### config.mk
export PLATFORM = asap7
export DESIGN_NAME = muldiv_issue_scheduler
export DESIGN_NICKNAME = d
export VERILOG_FILES = /design/src/rtl/muldiv_issue_scheduler.sv
export SDC_FILE = /design/constraint.sdc
export NUM_CORES = 1
export LEC_CHECK = 0
export BUFFER_PORTS_ARGS = -buffer_cell BUFx2_ASAP7_75t_R
export CAP_MARGIN = 10
export CORE_UTILIZATION = 57
export CORNER = TC
export DETAILED_ROUTE_END_ITERATION = 7
export GPL_TIMING_DRIVEN = 0
export PLACE_DENSITY = 0.83
export RECOVER_POWER = 25
export SETUP_SLACK_MARGIN = 15.0
export SYNTH_ARGS = -nofsm -noshare
export SYNTH_HDL_FRONTEND = slang
export SYNTH_SLANG_ARGS = --single-unit
### constraint.sdc
# times in ps, capacitances in fF
create_clock -name clk -period 1250 [get_ports clk]
set_clock_uncertainty 5 [all_clocks]
set_input_delay 250 -clock clk [delete_from_list [all_inputs] [get_ports clk]]
set_output_delay 250 -clock clk [all_outputs]
set_load 1 [all_outputs]
### src/rtl/muldiv_issue_scheduler.sv
// Issue scheduler for the MulDiv reservation station: picks the oldest ready MUL for
// slot 0 and the oldest ready DIV for slot 1, gated by multiplier/divider capacity.
module muldiv_issue_scheduler #(
  parameter int N_RS          = 4,
  parameter int ROB_IDX_WIDTH = 5,
  parameter int DIV_OCC       = 11,
  parameter int DIV_PIPELINED = 0,
  parameter int MAX_MUL_INFL  = 3,
  parameter int MAX_DIV_INFL  = 4
) (
  input  logic                              clk,
  input  logic                              rst,
  input  logic                              flush,
  input  logic [ROB_IDX_WIDTH-1:0]          rob_head,
  input  logic [N_RS-1:0]                   rs_valid,
  input  logic [N_RS-1:0]                   rs_ready,
  input  logic [N_RS-1:0]                   rs_is_div,
  input  logic [N_RS*ROB_IDX_WIDTH-1:0]     rs_rob_idx,
  input  logic                              mul_done,
  input  logic                              div_done,
  output logic [N_RS-1:0]                   mul_grant,
  output logic [N_RS-1:0]                   div_grant,
  output logic                              ex_valid0,
  output logic                              ex_valid1,
  output logic                              div_busy,
  output logic [$clog2(MAX_MUL_INFL+1)-1:0] mul_inflight
);
  localparam int W  = ROB_IDX_WIDTH;
  localparam int MW = $clog2(MAX_MUL_INFL+1);
  localparam int DW = $clog2(MAX_DIV_INFL+1);
  localparam int CW = (DIV_OCC > 1) ? $clog2(DIV_OCC) : 1;
  localparam logic [MW-1:0] MUL_MAX  = MW'(MAX_MUL_INFL);
  localparam logic [DW-1:0] DIV_MAX  = DW'(MAX_DIV_INFL);
  localparam logic [CW-1:0] OCC_LOAD = CW'(DIV_OCC - 1);

  // div_busy is the externally visible image of this FSM's state.
  typedef enum logic {S_IDLE, S_BUSY} div_state_t;

  div_state_t       state, state_next;
  logic [CW-1:0]    cnt, cnt_next;
  logic [MW-1:0]    mul_cnt, mul_cnt_next;
  logic [DW-1:0]    div_cnt, div_cnt_next;
  logic [W-1:0]     age [N_RS];
  logic [W-1:0]     mul_best, div_best;
  logic             mul_found, div_found;
  logic [N_RS-1:0]  mul_pick, div_pick;
  logic             mul_ok, div_ok;
  logic             kill;

  assign kill = rst | flush;

  // Oldest-first pick; strict '<' lets the lower index win an (illegal) age tie.
  always_comb begin
    mul_found = 1'b0;
    div_found = 1'b0;
    mul_best  = '0;
    div_best  = '0;
    mul_pick  = '0;
    div_pick  = '0;
    for (int i = 0; i < N_RS; i++) begin
      age[i] = rs_rob_idx[i*W +: W] - rob_head;
      if (rs_valid[i] && rs_ready[i] && !rs_is_div[i] && (!mul_found || age[i] < mul_best)) begin
        mul_found   = 1'b1;
        mul_best    = age[i];
        mul_pick    = '0;
        mul_pick[i] = 1'b1;
      end
      if (rs_valid[i] && rs_ready[i] && rs_is_div[i] && (!div_found || age[i] < div_best)) begin
        div_found   = 1'b1;
        div_best    = age[i];
        div_pick    = '0;
        div_pick[i] = 1'b1;
      end
    end
  end

  // A full unit may still accept an op when a result leaves in the same cycle.
  assign mul_ok = (mul_cnt < MUL_MAX) || (mul_cnt == MUL_MAX && mul_done);
  assign div_ok = (DIV_PIPELINED != 0)
                ? ((div_cnt < DIV_MAX) || (div_cnt == DIV_MAX && div_done))
                : (state == S_IDLE);

  assign mul_grant    = (!kill && mul_ok) ? mul_pick : '0;
  assign div_grant    = (!kill && div_ok) ? div_pick : '0;
  assign ex_valid0    = |mul_grant;
  assign ex_valid1    = |div_grant;
  assign div_busy     = (state == S_BUSY);
  assign mul_inflight = mul_cnt;

  always_comb begin
    state_next   = state;
    cnt_next     = cnt;
    mul_cnt_next = mul_cnt + MW'(ex_valid0) - MW'(mul_done && mul_cnt != '0);
    div_cnt_next = div_cnt;
    if (DIV_PIPELINED != 0) begin
      div_cnt_next = div_cnt + DW'(ex_valid1) - DW'(div_done && div_cnt != '0);
    end else begin
      case (state)
        S_IDLE: begin
          if (ex_valid1) begin
            state_next = S_BUSY;
            cnt_next   = OCC_LOAD;
          end
        end
        S_BUSY: begin
          if (cnt != '0) cnt_next = cnt - 1'b1;
          else if (div_done) state_next = S_IDLE;
        end
        default: state_next = S_IDLE;
      endcase
    end
    if (kill) begin
      state_next   = S_IDLE;
      cnt_next     = '0;
      mul_cnt_next = '0;
      div_cnt_next = '0;
    end
  end

  always_ff @(posedge clk) begin
    state   <= state_next;
    cnt     <= cnt_next;
    mul_cnt <= mul_cnt_next;
    div_cnt <= div_cnt_next;
  end
endmodule

# Yosys cells after proc, flatten, opt, wreduce, memory -nomap -nowiden
# Cells that the tools add are included.
dict set report totals {
  ff_bits 7
  inputBits 42
  word_cells 96
}
dict set report op_classes {
  add_sub_neg 7
  magnitude_cmp 7
  eq_ne 3
  n_mux 29
  bitwise_logic 2
  n_reduce_logical 45
}
# op n
set ops {}
lappend ops {{two-way mux 4 bit} 9}
lappend ops {{less-than comparator 5 bit} 6}
lappend ops {{two-way mux 5 bit} 6}
lappend ops {{logical AND 1 bit} 22}
lappend ops {{subtractor 5 bit} 4}
lappend ops {{logical NOT 1 bit} 11}
lappend ops {{two-way mux 1 bit} 11}
lappend ops {{one-hot mux 4 bit (2 select lines)} 1}
lappend ops {{OR reduction 4 bit} 2}
lappend ops {{logical OR 1 bit} 7}
lappend ops {{nonzero test 4 bit} 1}
lappend ops {{subtractor 4 x 1 -> 4 bit, second input constant} 1}
lappend ops {{adder 2 x 1 -> 2 bit} 1}
lappend ops {{equality test 2 bit, second input constant} 1}
lappend ops {{less-than comparator 2 bit, second input constant} 1}
lappend ops {{two-way mux 2 bit} 1}
lappend ops {{!= test 2 x 1 -> 1 bit, second input constant} 1}
lappend ops {{!= test 2 bit, second input constant} 1}
lappend ops {{one-hot mux 1 bit (2 select lines)} 1}
lappend ops {{AND reduction 2 bit} 1}
lappend ops {{nonzero test 2 bit} 1}
lappend ops {{subtractor 2 x 1 -> 2 bit} 1}
lappend ops {{inverter 1 bit} 1}
lappend ops {{OR 1 bit} 1}

# Logic depth before layout (Yosys ltp)
dict set report logic_depth {
  depth_word 19
  ltp_mapped 21
  ltp_nobuf 20
}

# Least setup slack after synthesis
# Ideal clock, no wire load.
dict set report synth_path {
  path_type {input -> output}
  start {input port rs_rob_idx[0]}
  end {output port mul_grant[0]}
  arrival_time_ps 919.4
  setup_slack_ps 75.6
  stages 19
  cell_sequence {BUFx3 > INVx1 > AND2x2 > FAx1 > NOR2x1 > OR5x1 > AO32x1 > OR4x1 > AOI22x1 > OAI21x1 > AO21x2 > OR5x1 > AO221x2 > NAND2x2 > AO211x2 > AO221x1 > AO22x1 > AO21x2 > AND5x1}
}
dict set report synth_via {
  elab_chain_len 15
  word_cells_on_any_way 21
}
# element line_no
set synth_lines {}
lappend synth_lines {{start, declared} 18} ;# input logic [N_RS*ROB_IDX_WIDTH-1:0] rs_rob_idx,
lappend synth_lines {{subtractor 5 bit *} 61} ;# age[i] = rs_rob_idx[i*W +: W] - rob_head;
lappend synth_lines {{two-way mux 5 bit *} 62} ;# if (rs_valid[i] && rs_ready[i] && !rs_is_div[i] && (!mul_found || age[i] < mul_best)) begin
lappend synth_lines {{less-than comparator 5 bit} 62}
lappend synth_lines {{logical OR 1 bit} 62}
lappend synth_lines {{logical AND 1 bit} 62}
lappend synth_lines {{two-way mux 5 bit / two-way mux 1 bit (equally long branches)} 62}
lappend synth_lines {{less-than comparator 5 bit / logical NOT 1 bit (equally long branches)} 62}
lappend synth_lines {{logical OR 1 bit} 62}
lappend synth_lines {{logical AND 1 bit} 62}
lappend synth_lines {{two-way mux 5 bit / two-way mux 1 bit (equally long branches)} 62}
lappend synth_lines {{less-than comparator 5 bit / logical NOT 1 bit (equally long branches)} 62}
lappend synth_lines {{logical OR 1 bit} 62}
lappend synth_lines {{logical AND 1 bit} 62}
lappend synth_lines {{two-way mux 4 bit *} 62}
lappend synth_lines {{two-way mux 4 bit *} 83} ;# assign mul_grant = (!kill && mul_ok) ? mul_pick : '0;
lappend synth_lines {{end, declared} 21} ;# output logic [N_RS-1:0] mul_grant,
# Mark *: on every way between the ends. The rest lies on a longest branch, timed or not.

# Worst setup path after layout
# Same ends and word-level chain as after synthesis.

==> impl_table.tex <==
\begin{tabular}{lr}
\hline
Metric & Value \\
\hline
\multicolumn{2}{l}{\textbf{Clocking}} \\
Clk root buf & BUFx2 \\
Clock Tree Buf Depth & 2 \\
Clock-pin slew of the registers on the worst-case setup and hold paths & 15 ps \\
Number of CTS-inserted buffers & 3 \\
TritonCTS clock tree & done \\
Clock latency reported for the late side of the worst-skew pair & 38 ps \\
Deepest level of the CTS H-tree & 1 \\
Clk sinks & 7 \\
\multicolumn{2}{l}{\textbf{Synth}} \\
Main flop type after synthesis & DFFHQNx1 \\
Seq/Total Area, Yosys & 5.855\% \\
Average instance area after synthesis & 0.1079 µm² \\
Warnings from Yosys & 1 \\
Cell count after synthesis & 323 \\
Synthesized flop and latch total & 7 \\
Unique cell type count in the Yosys netlist & 43 \\
Asr flop ratio synth & 0\% \\
Netlist area before placement & 34.86 µm² \\
Total nets after synthesis & 374 \\
\multicolumn{2}{l}{\textbf{Drt}} \\
Vias & 3221 \\
Wire per inst & 1.722 µm \\
Post-detailed-route DRC marker count & 0 \\
Iteration count of the initial detailed-routing pass & 4 \\
DRC marker count from the first detailed-route iteration & 85 \\
Avg Vias per Cell & 7.337 \\
Total length of routed wires & 756 µm \\
Post-DRT Antenna Nets & 0 \\
\multicolumn{2}{l}{\textbf{Pwr}} \\
Leak Pwr & 34.64 nW \\
IR drop worst, VDD & 0.2719 mV \\
Post-route total power & 55.07 µW \\
Total power per unit cell area & 1346 mW/mm² \\
\multicolumn{2}{l}{\textbf{Setup path}} \\
Sort of element at the start of the critical path & input pin \\
Signal arrival time at the worst endpoint & 954 ps \\
Setup slack of the worst register-to-register path & 997 ps \\
Count of cells along the worst register-to-register path & 8 \\
WP buf/inv & 4 \\
Type of the setup path with the least slack & input pin to primary output \\
Setup crit end & mul\_grant[0] \\
Largest delay contributor family on the critical path & compound AO/OA/AOI/OAI gates \\
Maximum cell stage delay along the critical path & 63 ps \\
Setup crit end kind & primary output \\
Origin of the critical flop-to-flop path & div\_busy\$\_SDFF\_PP0\_ \\
List of cells traversed by the critical path & BUFx3, INVx1, AND2x2, FAx1, BUFx3, NOR2x1, OR5x1, AO32x1, OR4x1, AOI22x1, OAI21x1, AO21x2, OR5x1, AO221x2, NAND2x2, AO211x2, AO221x1, AO22x1, AO21x2, AND5x1, BUFx2 \\
Slowest stage cell on the critical path & FAx1 \\
Capturing point of the worst reg2reg path & cnt[2]\$\_SDFFE\_PP0P\_ \\
Worst Path Required & 995 ps \\
Peak fanout along the critical path & 9 \\
CP Depth & 21 \\
Timing startpoint of the critical path & rs\_rob\_idx[0] \\
\multicolumn{2}{l}{\textbf{Final layout}} \\
Leading cell type in the layout, fill and taps excluded & BUFx2 \\
Layout cell share with drive strength beyond 1 & 45.69\% \\
Number of inserted diodes & 0 \\
Fin nets & 435 \\
Final non-filler cell area & 40.93 µm² \\
Area growth from synthesis to final layout & 17.40\% \\
Non-filler instance count after layout & 439 \\
Most frequent cells in the layout & BUFx2, INVx1, AO21x1, AND3x1, AND2x2 \\
\multicolumn{2}{l}{\textbf{Timing}} \\
Finish-stage setup viols & 0 \\
Pin slew with the least headroom to its limit & 135.7 ps \\
Sum Neg Setup Slack & 0 ps \\
Fin crit period & 1209 ps \\
Total count of max-transition violations in the final report & 0 \\
Crit share post-route & 96.74\% \\
Fmax & 0.8270 GHz \\
Unrepaired setup endpoints after global routing & no \\
Fin. Hold Viols & 0 \\
Hold Worst Slack & 74.42 ps \\
Slew Limit Headroom & 57.59\% \\
\multicolumn{2}{l}{\textbf{Place}} \\
GP Congestion & 0.5775 \\
Post-placement cell count & 431 \\
Instance area after placement & 40.28 µm² \\
Post-detail-place hpwl & 640.2 µm \\
Number of port buffers & 52 \\
\multicolumn{2}{l}{\textbf{GRT}} \\
First-pass GRT wire length & 1228 µm \\
GRT Residual Overflow & 0 \\
Maximum number of pins on one net before global-route repair & 11 \\
Via count of the first global-routing pass & 2992 \\
Global Route Usage Sum & 9.455\% \\
\multicolumn{2}{l}{\textbf{Floorplanning}} \\
Top-Level Pins & 55 \\
Die span in y & 9.820 µm \\
Starting utilization of the core area & 59.30\% \\
Standard-cell rows & 28 \\
Core region area & 58.79 µm² \\
Die outline area & 96.43 µm² \\
Die X-Extent & 9.820 µm \\
\multicolumn{2}{l}{\textbf{Worst hold path}} \\
Worst hold-check path type & flip-flop to flip-flop \\
Hold path startpoint & cnt[3]\$\_SDFFE\_PP0P\_ \\
\multicolumn{2}{l}{\textbf{Outcome}} \\
Status & complete, no violations \\
\multicolumn{2}{l}{\textbf{Job}} \\
\# Max-Cap Violations & 0 \\
\hline
\end{tabular}
stage by stage:
step           utilization (%)  setup WS (ps)
2_1_floorplan                -          75.56
3_3_place_gp             68.53        -0.5851
3_5_place_dp             68.53         -6.292
4_1_cts                  69.47          23.81
5_1_grt                  69.62          19.17
6_report                 69.62          40.75
worst min-delay path by stage:
stage | to | slack, ps | depth (start not counted)
floorplan | cnt[2]$_SDFFE_PP0P_ | 70 | 2
global placement | cnt[2]$_SDFFE_PP0P_ | 73 | 2
detailed placement | cnt[3]$_SDFFE_PP0P_ | 73 | 2
CTS | cnt[3]$_SDFFE_PP0P_ | 74 | 2
global route | cnt[3]$_SDFFE_PP0P_ | 76 | 2
finish | cnt[3]$_SDFFE_PP0P_ | 74 | 2
final cells by class:
class,count,area [µm²]
multi-input combinational,260,29.80
fill,367,17.86
timing repair buffer,56,4.141
sequential,7,2.041
inverter,41,1.808
tap,56,1.633
buffer,15,1.210
clock buffer,4,0.2916
tightest hold or removal path, stage by stage (launching register included):
cell and delay (ps):
DFFHQNx1 53, INVx1 9, OA211x2 30
report_power, final:
group | switching (mW) | internal [mW]
sequential | 0.0000745 | 0.00680
clock | 0.00256 | 0.00322
combinational | 0.0217 | 0.0207
total | 0.0243 | 0.0307
metal layers:
metal / up-vias / track usage [%] / wire length [µm]
M3: 208 / 20.76 / 386
M4: 33 / 2.122 / 81
M2: 1710 / 19.71 / 256
M1: 1270 / - / -
M6: 0 / 0 / 0
M7: - / 0 / 0
M5: 0 / 2.775 / 32
Yosys cell counts, drive strengths merged (9+ instances only):
cell type | count | area share, %
NOR2 | 13 | 3.3
FA | 9 | 5.3
BUF | 15 | 3.5
AOI21 | 12 | 4.0
OR3 | 15 | 3.8
XNOR2 | 14 | 6.6
AO21 | 28 | 7.2
OA21 | 19 | 5.6
NAND2 | 12 | 3.3
AND3 | 22 | 5.5
AND2 | 20 | 5.0
INV | 41 | 5.2
OA211 | 15 | 5.0
registers in the layout, indices dropped and copies added, names as in the netlist:
name,count
div_busy,1
mul_inflight,2
cnt,4
kinds of logic after synthesis:
kind of cell | synth area share [%]
DFF | 5.855
buffers and inverters | 8.657
AOI/OAI and AO/OA | 36.55
adders and majority gates | 6.399
xor gates and xnor gates | 10.29
and+or+nand+nor | 32.25
what timing repair did:
item	4_1_cts	5_1_grt
endpoints found under the setup margin	3	2
hold buffers	0	0
setup buffers	3	1
pin swaps	1	1
resized for setup	0	0
hold endpoints to repair	0	0
Power figures use the tool's default switching activity.
